**src/rtl/control_unit_if.sv**
```systemverilog
// Decode-stage control bundle: opcode/flush in, registered ID/EX control fields out.
// The master side drives the opcode and flush; the slave side is the control unit.
interface control_unit_if #(
    parameter int OPCODE_W = 7
);
    logic [OPCODE_W-1:0] instruction6_0;
    logic                flush;
    logic                Branch;
    logic                MemRead;
    logic                MemToReg;
    logic [1:0]          ALUOp;
    logic                MemWrite;
    logic                ALUSrc;
    logic                RegWrite;
    logic                illegal;

    modport master (
        output instruction6_0,
        output flush,
        input  Branch,
        input  MemRead,
        input  MemToReg,
        input  ALUOp,
        input  MemWrite,
        input  ALUSrc,
        input  RegWrite,
        input  illegal
    );

    modport slave (
        input  instruction6_0,
        input  flush,
        output Branch,
        output MemRead,
        output MemToReg,
        output ALUOp,
        output MemWrite,
        output ALUSrc,
        output RegWrite,
        output illegal
    );
endinterface

```
**src/rtl/control_unit.sv**
```systemverilog
// RV32I main decode for the ID stage; all control fields are registered so the
// outputs never depend combinationally on the opcode or flush.
module control_unit #(
    parameter int OPCODE_W = 7
) (
    input  logic           clk,
    input  logic           rst_n,
    control_unit_if.slave  bus
);

    localparam logic [OPCODE_W-1:0] OP_R_TYPE = 7'b0110011;
    localparam logic [OPCODE_W-1:0] OP_I_ALU  = 7'b0010011;
    localparam logic [OPCODE_W-1:0] OP_LOAD   = 7'b0000011;
    localparam logic [OPCODE_W-1:0] OP_STORE  = 7'b0100011;
    localparam logic [OPCODE_W-1:0] OP_BRANCH = 7'b1100011;

    localparam logic [1:0] ALU_ADD   = 2'b00;
    localparam logic [1:0] ALU_SUB   = 2'b01;
    localparam logic [1:0] ALU_RFUNC = 2'b10;
    localparam logic [1:0] ALU_IFUNC = 2'b11;

    typedef struct packed {
        logic       branch;
        logic       mem_read;
        logic       mem_to_reg;
        logic [1:0] alu_op;
        logic       mem_write;
        logic       alu_src;
        logic       reg_write;
        logic       illegal;
    } ctrl_t;

    ctrl_t ctrl_next;
    ctrl_t ctrl_reg;

    // A bubble is all zeros, including illegal, so a flushed slot never raises a trap.
    // Opcodes carrying X/Z match no case item and land in the illegal default.
    always_comb begin
        ctrl_next = '0;
        if (!bus.flush) begin
            case (bus.instruction6_0)
                OP_R_TYPE: begin
                    ctrl_next.alu_op    = ALU_RFUNC;
                    ctrl_next.reg_write = 1'b1;
                end
                OP_I_ALU: begin
                    ctrl_next.alu_op    = ALU_IFUNC;
                    ctrl_next.alu_src   = 1'b1;
                    ctrl_next.reg_write = 1'b1;
                end
                OP_LOAD: begin
                    ctrl_next.mem_read   = 1'b1;
                    ctrl_next.mem_to_reg = 1'b1;
                    ctrl_next.alu_op     = ALU_ADD;
                    ctrl_next.alu_src    = 1'b1;
                    ctrl_next.reg_write  = 1'b1;
                end
                OP_STORE: begin
                    ctrl_next.alu_op    = ALU_ADD;
                    ctrl_next.mem_write = 1'b1;
                    ctrl_next.alu_src   = 1'b1;
                end
                OP_BRANCH: begin
                    ctrl_next.branch = 1'b1;
                    ctrl_next.alu_op = ALU_SUB;
                end
                default: begin
                    ctrl_next.illegal = 1'b1;
                end
            endcase
        end
    end

    always_ff @(posedge clk or negedge rst_n) begin
        if (!rst_n) begin
            ctrl_reg <= '0;
        end else begin
            ctrl_reg <= ctrl_next;
        end
    end

    assign bus.Branch   = ctrl_reg.branch;
    assign bus.MemRead  = ctrl_reg.mem_read;
    assign bus.MemToReg = ctrl_reg.mem_to_reg;
    assign bus.ALUOp    = ctrl_reg.alu_op;
    assign bus.MemWrite = ctrl_reg.mem_write;
    assign bus.ALUSrc   = ctrl_reg.alu_src;
    assign bus.RegWrite = ctrl_reg.reg_write;
    assign bus.illegal  = ctrl_reg.illegal;

endmodule

```
**src/flat_wrapper.sv**
```systemverilog
// flat-port wrapper written by rule: the top's interface ports become plain ports
module control_unit_flat 
#(
    parameter int OPCODE_W = 7
)
  (clk, rst_n, bus_instruction6_0, bus_flush, bus_Branch, bus_MemRead, bus_MemToReg, bus_ALUOp, bus_MemWrite, bus_ALUSrc, bus_RegWrite, bus_illegal);
  control_unit_if #(.OPCODE_W(OPCODE_W)) bus_i ();
  input  logic clk;
  input  logic rst_n;
  input wire logic [$bits(bus_i.instruction6_0)-1:0] bus_instruction6_0;
  input wire logic [$bits(bus_i.flush)-1:0] bus_flush;
  output wire logic [$bits(bus_i.Branch)-1:0] bus_Branch;
  output wire logic [$bits(bus_i.MemRead)-1:0] bus_MemRead;
  output wire logic [$bits(bus_i.MemToReg)-1:0] bus_MemToReg;
  output wire logic [$bits(bus_i.ALUOp)-1:0] bus_ALUOp;
  output wire logic [$bits(bus_i.MemWrite)-1:0] bus_MemWrite;
  output wire logic [$bits(bus_i.ALUSrc)-1:0] bus_ALUSrc;
  output wire logic [$bits(bus_i.RegWrite)-1:0] bus_RegWrite;
  output wire logic [$bits(bus_i.illegal)-1:0] bus_illegal;
  assign bus_i.instruction6_0 = bus_instruction6_0;
  assign bus_i.flush = bus_flush;
  assign bus_Branch = bus_i.Branch;
  assign bus_MemRead = bus_i.MemRead;
  assign bus_MemToReg = bus_i.MemToReg;
  assign bus_ALUOp = bus_i.ALUOp;
  assign bus_MemWrite = bus_i.MemWrite;
  assign bus_ALUSrc = bus_i.ALUSrc;
  assign bus_RegWrite = bus_i.RegWrite;
  assign bus_illegal = bus_i.illegal;
  control_unit #(.OPCODE_W(OPCODE_W)) u_core (.clk(clk), .rst_n(rst_n), .bus(bus_i));
endmodule
```
**config.mk**
```make
export PLATFORM = asap7
export DESIGN_NAME = control_unit_flat
export DESIGN_NICKNAME = d
export VERILOG_FILES = /design/src/rtl/control_unit_if.sv /design/src/rtl/control_unit.sv /design/src/flat_wrapper.sv
export SDC_FILE = /design/constraint.sdc
export NUM_CORES = 1
export LEC_CHECK = 0
export BUFFER_PORTS_ARGS = -buffer_cell BUFx3_ASAP7_75t_R
export CORE_AREA = 2.5 2.5 6.6 6.8
export CORNER = WC
export CTS_CLUSTER_DIAMETER = 15
export DETAILED_ROUTE_END_ITERATION = 10
export DIE_AREA = 0 0 9.1 9.3
export PLACE_DENSITY = 0.68
export SYNTH_ARGS = -nofsm -noshare
export SYNTH_HDL_FRONTEND = slang
export SYNTH_SLANG_ARGS = --single-unit
```
**constraint.sdc**
```tcl
# times in ps, capacitances in fF
create_clock -name clk -period 300 [get_ports clk]
set_input_delay 30 -clock clk [delete_from_list [all_inputs] [get_ports clk]]
set_output_delay 30 -clock clk [all_outputs]
set_load 2 [all_outputs]
```
-- Word level (Yosys, flattened, before mapping)
Cells that the tools add are included.
- flip-flop bits (word level): 9
- bits in latches: 0
- memory bits (writable): 0
- bits in read-only memories: 0
- input bits: 10
- output and inout port bits: 9
- word-level logic and storage cells: 24
- memories: 0
- $add $sub $neg: 0
- multipliers: 0
- divide/modulo/power cells: 0
- $lt $le $gt $ge: 0
- equal/unequal tests: 5
- shift operators: 0
- mux-type cells: 8
- bitwise logic cells: 0
- reductions and logical operators: 3
- operator list (cell ; count):
    $eq 7x6->1 const B ; 2
    $mux 9 ; 1
    $eq 7x2->1 const B ; 1
    $eq 7x5->1 const B ; 1
    $eq 7x7->1 const B ; 1
    $pmux 2 s3 ; 1
    $reduce_or 3->1 ; 2
    $mux 1 ; 5
    $reduce_or 5->1 ; 1
    $mux 2 ; 1

-- Depth between registers and ports, before layout
Gate-level depths: netlist (run 1).
- depth in word-level cells: 4
- mapped depth: 4
- gate-level depth less buffers: 3

-- Worst setup path before layout (run 1)
OpenSTA, ideal clock, no wires.
- kind: input port to flip-flop
- from: in bus_instruction6_0[4]
- to: reg u_core.ctrl_reg (netlist bit u_core.bus.ALUOp[0])
- setup time: 34.0 ps
- arrival time: 176.3 ps
- required time: 266.0 ps
- slack: 89.7 ps
- cell stages on the path: 4
- buffers on the path: 1
- cells stage by stage: BUFx2 > INVx1 > AND3x1 > OA21x2
- RTL lines (item ; line ; text):
    start: declaration ; flat_wrapper.sv:10 ; input wire logic [$bits(bus_i.instruction6_0)-1:0] bus_instruction6_0;
    end signal: assignment ; control_unit.sv:78 ; ctrl_reg <= ctrl_next;
    end: declaration ; control_unit.sv:34 ; ctrl_t ctrl_reg;

==> results of run 1 <==
-- synth_stat cells --
cell | number | area share (%)
AND2x2 | 1 | 1.6
AND3x1 | 2 | 3.1
AND4x2 | 1 | 2.1
AOI21x1 | 2 | 4.2
BUFx2 | 2 | 2.6
BUFx6f | 1 | 2.6
DFFASRHQNx1 | 8 | 54
INVx1 | 12 | 9.4
NAND2x1 | 1 | 1.6
NOR2x1 | 2 | 3.1
NOR3x1 | 2 | 5.7
OA21x2 | 3 | 5.5
OR3x1 | 1 | 1.6
OR5x1 | 1 | 2.1
TIEHIx1 | 1 | 0.78
-- cell type report --
type / count / area, sq um / share of cell area, %
tap: 30 / 0.875 / 10.2
tie: 8 / 0.350 / 4.08
inverter: 12 / 0.525 / 6.12
sequential: 8 / 3.03 / 35.4
multi-input combinational: 16 / 1.71 / 19.9
clock buffer: 3 / 0.219 / 2.55
timing repair buffer: 22 / 1.87 / 21.8
-- how the worst min path moves through the flow --
| stage | start | end | depth (start not counted) |
|---|---|---|---|
| 2_1_floorplan | rst_n | u_core.bus.ALUOp[0] | 0 |
| 3_3_place_gp | rst_n | u_core.bus.ALUOp[1] | 1 |
| 3_5_place_dp | rst_n | u_core.bus.ALUOp[1] | 1 |
| 4_1_cts | bus_flush | u_core.bus.illegal | 3 |
| 5_1_grt | bus_flush | u_core.bus.illegal | 3 |
| 6_report | bus_flush | u_core.bus.illegal | 3 |
-- per-layer routing --
layer / track usage, % / vias up
M7: 0 / -
M2: 2.44 / 183
M5: 1.53 / 0
M1: - / 169
M4: 1.79 / 7
M6: 0 / 0
M3: 2.61 / 23
-- registers in the layout (all words and copies together), names as in the netlist --
signal	count
u_core.bus.Branch	1
u_core.bus.ALUOp	2
u_core.bus.illegal	1
u_core.bus.RegWrite	1
u_core.bus.ALUSrc	1
u_core.bus.MemWrite	1
u_core.bus.MemRead	1
-- power groups by stage --
stage	registers, uW	logic [uW]	clock network, uW
after global placement	15.0	6.89	0
after CTS	14.7	7.60	15.5
after floorplan	15.0	3.24	0
final	14.7	7.55	15.2
after detailed placement	15.0	6.92	0
after global routing	14.7	8.01	16.4
-- kinds of logic after synthesis --
family	Yosys count	share of synthesized area, %
buffers and inverters	15	14.6
AND/OR/NAND/NOR	11	20.8
AO/OA/AOI/OAI	5	9.64
flip-flops	8	54.2
other	1	0.781
-- per-stage QoR --
| step | util, % | total power [uW] |
|---|---|---|
| floorplan | - | 18.2 |
| global placement | 49.2 | 21.9 |
| detailed placement | 49.2 | 21.9 |
| CTS | 52.3 | 37.8 |
| global route | 52.3 | 39.1 |
| finish | 52.3 | 37.4 |
==> impl_metrics.json, run 1 <==
{
  "die_x_um": 9.10,
  "power_switching_uw": 11.2,
  "fin_nets": 81,
  "vias": 382,
  "port_buffers": 18,
  "dr_wl_m4_um": 27,
  "cp_num_buf_inv": 2,
  "start_kind": "flip-flop",
  "final_common_cell": "BUFx3",
  "max_slew_margin_pct": 72.1,
  "ir_drop_mv": 1.14,
  "synth_seq_cells": 8,
  "finalHoldViolCount": 0,
  "drv_slew": 0,
  "timing.final.ws_setup_ps": 78.6,
  "layout_common_cells": "18 x BUFx3, 12 x INVx1, 8 x DFFASRHQNx1, 8 x TIEHIx1, 7 x BUFx2",
  "cts-resized-gates": 0,
  "track_usage_pct": 1.65,
  "routedWlPerCell_um": 1.07,
  "rsz0062_at_grt": "no",
  "clock_path_buffers": 2,
  "place_area_sq_um": 8.06,
  "fin_tns_setup_ps": 0,
  "grt_pass1_wl_um": 166,
  "fill_cells": 91,
  "fin_crit_sh_pct": 73.8,
  "place.gp.congestion": 0.476,
  "max_clock_freq_mhz": 4520,
  "crit_family": "flip-flops",
  "top_layer": "M5",
  "dp_cells": 92,
  "wl_m2_um": 34,
  "crit_path_max_fanout": 2,
  "wl_m3_um": 37,
  "post-cts-setup-buffers": 0,
  "fp-row-count": 15,
  "drv_cap": 0,
  "cts_tree": "done",
  "totalWireLength_um": 106,
  "synthesis.area_sq_um": 5.60,
  "grt-ovfl-total": 0,
  "dp_slack_ps": 52.5,
  "cp.required_ps": 270,
  "grt_pass1_vias": 361,
  "die_h_um": 9.30,
  "diodes": 0,
  "detail-route-antenna-nets": 0,
  "power_density_nw_per_um2": 4360,
  "clk_pin_slew_worst_paths_ps": 22,
  "yosysSeqAreaShare_pct": 54.2,
  "power_frac_seq_pct": 39.3,
  "post-route-min-period_ps": 221,
  "drc_errors": 0,
  "numCtsBuffers": 3,
  "drive_gt1_share_pct": 43.5,
  "final-instance-count-excl-fill": 99,
  "htree_levels": 1,
  "arrival_ps": 191,
  "setup_viol": 0,
  "clockRootBuffer": "BUFx2",
  "critical_path_depth": 2,
  "viasPerCell": 3.86,
  "cts_hold_buf": 4,
  "grt_max_degree": 9,
  "worst_pin_slew_ps": 89.1,
  "fin_area_sq_um": 8.57,
  "firstDrtPassIters": 2,
  "p_clk_share_pct": 40.6,
  "ys_types": 15,
  "path_cells": "INVx1, BUFx3",
  "p_int_uw": 26.2,
  "critPathMaxStageDelay_ps": 85,
  "p_comb_share_pct": 20.2,
  "power.leakage_uw": 0.0919,
  "cts_num_sinks": 8,
  "hp-class": "in2reg",
  "swShare_pct": 29.8,
  "status": "finished clean",
  "cp_slowest_cell": "DFFASRHQNx1",
  "synth_area_per_cell_sq_um": 0.140,
  "crit_type": "reg2out",
  "hold_slack_ps": 6.52,
  "endpoint_kind": "output port",
  "worstSetupStartpoint": "u_core.bus.MemRead",
  "ys_warn_count": 1,
  "synth_cells": 40,
  "place_hpwl_um": 98.4,
  "ioPinCount": 19,
  "initial_core_util_pct": 34.1,
  "coreArea_sq_um": 16.4,
  "drt-initial-drc-count": 20,
  "syn_to_final_growth_pct": 53.1,
  "dieArea_sq_um": 84.6,
  "crit_end": "bus_MemToReg"
}
(Power assumes the default switching activity.)
==> inputs of run 2 (changes only) <==
clock period = 210 ps   (was 300 ps; I/O delays follow)
==> run 2 against run 1 <==
Net effect:
- final cell count is 5.1% higher
- critical path type unchanged
- largest cell class unchanged
- first-iteration DRC count is 90% lower
- largest power group unchanged
- design area is 4.3% higher
- clock-buffer cell count stayed put
- wire length is 4.7% higher
- the run now ends with setup timing unresolved
- non-clock buffer count is 5 higher
==> impl_metrics.json, run 2 (same netlist as run 1, synthesis figures left out) <==
{
  "wl_m3_um": 44,
  "grt-ovfl-total": 0,
  "dr_wl_m4_um": 24,
  "place_hpwl_um": 106,
  "drv_slew": 0,
  "ioPinCount": 19,
  "power_density_nw_per_um2": 6120,
  "clk_pin_slew_worst_paths_ps": 22,
  "power_switching_uw": 16.3,
  "routedWlPerCell_um": 1.07,
  "largest_register_ffs": 2,
  "cts-resized-gates": 0,
  "detail-route-antenna-nets": 0,
  "cp.required_ps": 189,
  "fp-row-count": 15,
  "port_buffers": 18,
  "drive_gt1_share_pct": 47.3,
  "die_x_um": 9.10,
  "place.gp.congestion": 0.462,
  "worst_pin_slew_ps": 90.5,
  "arrival_ps": 194,
  "max_clock_freq_mhz": 4660,
  "cts_num_sinks": 8,
  "violations": "setup timing",
  "place_area_sq_um": 8.35,
  "firstDrtPassIters": 2,
  "p_clk_share_pct": 39.8,
  "numCtsBuffers": 3,
  "post-route-min-period_ps": 215,
  "start_kind": "flip-flop",
  "diodes": 0,
  "clock_path_buffers": 2,
  "max_slew_margin_pct": 71.7,
  "vias": 413,
  "die_h_um": 9.30,
  "cts_tree": "done",
  "grt_pass1_wl_um": 186,
  "setup_viol": 2,
  "htree_levels": 1,
  "post-cts-setup-buffers": 0,
  "final_common_cell": "BUFx3",
  "viasPerCell": 3.97,
  "endpoint_kind": "output port",
  "dp_slack_ps": -27.5,
  "post-route-util_pct": 54.5,
  "grt_pass1_vias": 430,
  "dieArea_sq_um": 84.6,
  "swShare_pct": 29.8,
  "track_usage_pct": 1.79,
  "drc_errors": 0,
  "ir_drop_mv": 1.52,
  "status": "complete, but fails checks",
  "p_int_uw": 38.3,
  "drt-initial-drc-count": 2,
  "layout_common_cells": "18 x BUFx3, 12 x INVx1, 12 x BUFx2",
  "p_comb_share_pct": 21.8,
  "wl_m2_um": 34,
  "power.leakage_uw": 0.0967,
  "fin_nets": 86,
  "finalHoldViolCount": 0,
  "syn_to_final_growth_pct": 59.6,
  "initial_core_util_pct": 34.1,
  "fin_crit_sh_pct": 102,
  "hp-class": "in2async",
  "clockRootBuffer": "BUFx2",
  "crit_path_max_fanout": 2,
  "power_uw": 54.7,
  "grt_max_degree": 9,
  "drv_cap": 0,
  "rsz0062_at_grt": "yes",
  "totalWireLength_um": 111,
  "timing.final.ws_setup_ps": -4.61,
  "fin_area_sq_um": 8.94,
  "crit_type": "reg2out",
  "power_frac_seq_pct": 38.3,
  "coreArea_sq_um": 16.4
}
## run 2: timing repair
item	4_1_cts	5_1_grt
hold buffers	5	0
gates cloned	0	0
endpoints found under the hold margin	13	0
pin swaps	0	0
endpoints found under the setup margin	2	9
## run 2: area by class of cell
cell class / instances / area, sq um
clock buffer: 3 / 0.219
fill: 95 / 7.46
inverter: 12 / 0.525
multi-input combinational: 16 / 1.71
sequential: 8 / 3.03
tap: 30 / 0.875
tie: 8 / 0.350
timing repair buffer: 27 / 2.23
## run 2: stage by stage
stage	instances	hold WS [ps]	setup TNS, ps
finish	104	7.00	-9.15
global route	104	7.02	-52.4
CTS	104	6.74	-13.9
detailed placement	96	17.9	-126
global placement	96	17.7	-116
floorplan	47	-7.25	0
## run 2: worst max-delay path, cell delays in order (launching register included)
cell and delay [ps]:
DFFASRHQNx1 86, INVx1 23, BUFx3 32
## run 2: power groups by stage
stage,registers [uW],clock network (uW),logic [uW]
2_1_floorplan,21.4,0,4.62
3_3_place_gp,21.4,0,10.7
3_5_place_dp,21.4,0,10.8
4_1_cts,21.0,22.1,12.0
5_1_grt,21.0,23.4,12.7
6_report,21.0,21.8,11.9
## run 2: how the worst max path moves through the flow
stage	slack [ps]	startpoint	to	cells after the start
finish	-5	u_core.bus.MemRead	bus_MemToReg	2
global route	-12	u_core.bus.MemRead	bus_MemToReg	2
CTS	-7	u_core.bus.MemRead	bus_MemRead	2
detailed placement	-27	bus_instruction6_0[1]	u_core.bus.ALUSrc	4
global placement	-27	bus_instruction6_0[1]	u_core.bus.ALUSrc	4
floorplan	9	bus_instruction6_0[4]	u_core.bus.ALUOp[0]	4
## run 2: routing by layer
metal / share of wire [%] / up-vias / track usage [%]
M1: - / 179 / -
M2: 31 / 206 / 2.74
M3: 40 / 21 / 3.18
M4: 22 / 7 / 1.64
M5: 6.3 / 0 / 1.39
M6: 0 / 0 / 0
M7: 0 / - / 0
==> inputs of run 3 (changes only) <==
CELL_PAD_IN_SITES_DETAIL_PLACEMENT = 0   (was default)
CELL_PAD_IN_SITES_GLOBAL_PLACEMENT = 1   (was default)
CORE_AREA = default   (was 2.5 2.5 6.6 6.8)
CORE_MARGIN = 2.5   (was default)
CORE_UTILIZATION = 34   (was default)
DIE_AREA = default   (was 0 0 9.1 9.3)
PLACE_DENSITY = 0.83   (was 0.68)
==> run 3 against run 2 <==
Net effect:
- the flow still finishes with violations (setup timing)
- power increased by 0.31%
- wire length increased by 3.6%
- critical endpoint is now bus_MemRead
- first-iteration DRC count increased to 5.0 times the previous value
- sequential cell count unchanged
- clock-buffer cell count unchanged
- core utilization increased by 4.8 points
- highest routed layer unchanged
- critical path type unchanged
- via count increased by 1.9%
==> impl_metrics.json, run 3 (same netlist as run 1, synthesis figures left out) <==
{
  "fin_nets": 87,
  "cp.required_ps": 189,
  "fin_crit_sh_pct": 102,
  "finalHoldViolCount": 0,
  "die_x_um": 9.06,
  "coreArea_sq_um": 15.1,
  "clk_pin_slew_worst_paths_ps": 22,
  "violations": "setup timing",
  "vias": 421,
  "ioPinCount": 19,
  "fill_cells": 96,
  "power_switching_uw": 16.5,
  "cts_tree": "done",
  "firstDrtPassIters": 2,
  "layout_common_cells": "18 x BUFx3, 13 x BUFx2, 12 x INVx1",
  "post-route-util_pct": 59.3,
  "fin_tns_setup_ps": -6.38,
  "drc_errors": 0,
  "critPathMaxStageDelay_ps": 85,
  "grt_pass1_vias": 423,
  "detail-route-antenna-nets": 0,
  "endpoint_kind": "output port",
  "dieArea_sq_um": 82.0,
  "drv_slew": 0,
  "p_int_uw": 38.3,
  "htree_levels": 1,
  "track_usage_pct": 1.99,
  "clock_path_buffers": 2,
  "cp_num_buf_inv": 2,
  "place.gp.congestion": 0.479,
  "die_h_um": 9.06,
  "post-route-min-period_ps": 213,
  "worst_pin_slew_ps": 90.2,
  "diodes": 0,
  "crit_type": "reg2out",
  "final_common_cell": "BUFx3",
  "viasPerCell": 4.09,
  "numCtsBuffers": 3,
  "start_kind": "flip-flop",
  "drv_cap": 0,
  "grt-ovfl-total": 0,
  "largest_register_ffs": 2,
  "grt_pass1_wl_um": 194,
  "power.leakage_uw": 0.0988,
  "syn_to_final_growth_pct": 59.9,
  "swShare_pct": 30.0,
  "ir_drop_mv": 2.25,
  "p_clk_share_pct": 39.8,
  "port_buffers": 18,
  "post-cts-setup-buffers": 0,
  "rsz0062_at_grt": "yes",
  "drt-initial-drc-count": 10,
  "max_clock_freq_mhz": 4690,
  "drive_gt1_share_pct": 48.0,
  "routedWlPerCell_um": 1.12,
  "initial_core_util_pct": 37.1,
  "hold_slack_ps": 8.40,
  "grt_max_degree": 9,
  "setup_viol": 2,
  "p_comb_share_pct": 22.0,
  "cts_num_sinks": 8,
  "crit_family": "flip-flops",
  "path_cells": "INVx1, BUFx3",
  "cts-resized-gates": 0,
  "power_frac_seq_pct": 38.2,
  "timing.final.ws_setup_ps": -3.19,
  "clockRootBuffer": "BUFx2",
  "totalWireLength_um": 115,
  "arrival_ps": 192,
  "crit_path_max_fanout": 2,
  "cp_slowest_cell": "DFFASRHQNx1",
  "status": "complete, but fails checks",
  "place_hpwl_um": 107,
  "max_slew_margin_pct": 71.8,
  "hp-class": "in2async",
  "power_density_nw_per_um2": 6130,
  "fp-row-count": 14
}
[run 3: changes by cell type in the layout (fill, tap and decap cells not counted), sizes merged]
| cell | before | now |
|---|---|---|
| BUF | 30 | 31 |
[run 3: path summary, 6_finish.rpt]
path | startpoint | end | depth (start not counted)
hold / removal | rst_n | u_core.bus.RegWrite | 3
min in group clk | bus_instruction6_0[5] | u_core.bus.RegWrite | 3
setup / recovery | u_core.bus.MemRead | bus_MemRead | 2
max in group asynchronous | rst_n | u_core.bus.Branch | 3
[run 3: power by group through the flow]
| stage | logic (uW) | registers, uW | clock network (uW) |
|---|---|---|---|
| final | 12.1 | 21.0 | 21.8 |
| after global routing | 12.9 | 20.9 | 23.6 |
| after CTS | 12.1 | 21.0 | 21.9 |
| after detailed placement | 10.8 | 21.4 | 0 |
| after global placement | 10.7 | 21.4 | 0 |
| after floorplan | 4.62 | 21.4 | 0 |
[run 3: per-layer routing]
metal | up-vias | wire (um) | GRT usage (%)
M2 | 207 | 32 | 2.98
M4 | 7 | 28 | 1.94
M7 | - | 0 | 0
M1 | 181 | - | -
M3 | 26 | 44 | 3.47
M6 | 0 | 0 | 0
M5 | 0 | 10 | 1.60
[run 3: what timing repair did]
item	CTS	global route
endpoints found under the hold margin	13	0
setup endpoints to repair	3	9
hold buffers	6	0
gates cloned	0	0
pin swaps	0	0
[run 3: worst min-delay path, cell delays in order]
cell and delay [ps]:
BUFx2 19, BUFx3 21, BUFx2 39
[run 3: cell type report]
type	instances	area [sq um]	share of cell area, %
sequential	8	3.03	33.9
clock buffer	3	0.219	2.44
tie	8	0.350	3.91
inverter	12	0.525	5.86
multi-input combinational	16	1.71	19.1
tap	28	0.816	9.12
timing repair buffer	28	2.30	25.7
[run 3: per-stage QoR]
step	power [uW]	instance area (sq um)	instances	setup slack, ps
6_report	54.9	8.95	103	-3.19
4_1_cts	55.0	8.95	103	-5.25
3_3_place_gp	32.2	8.30	94	-25.3
5_1_grt	57.4	8.95	103	-11.1
3_5_place_dp	32.3	8.30	94	-27.1
2_1_floorplan	26.0	5.90	47	8.71
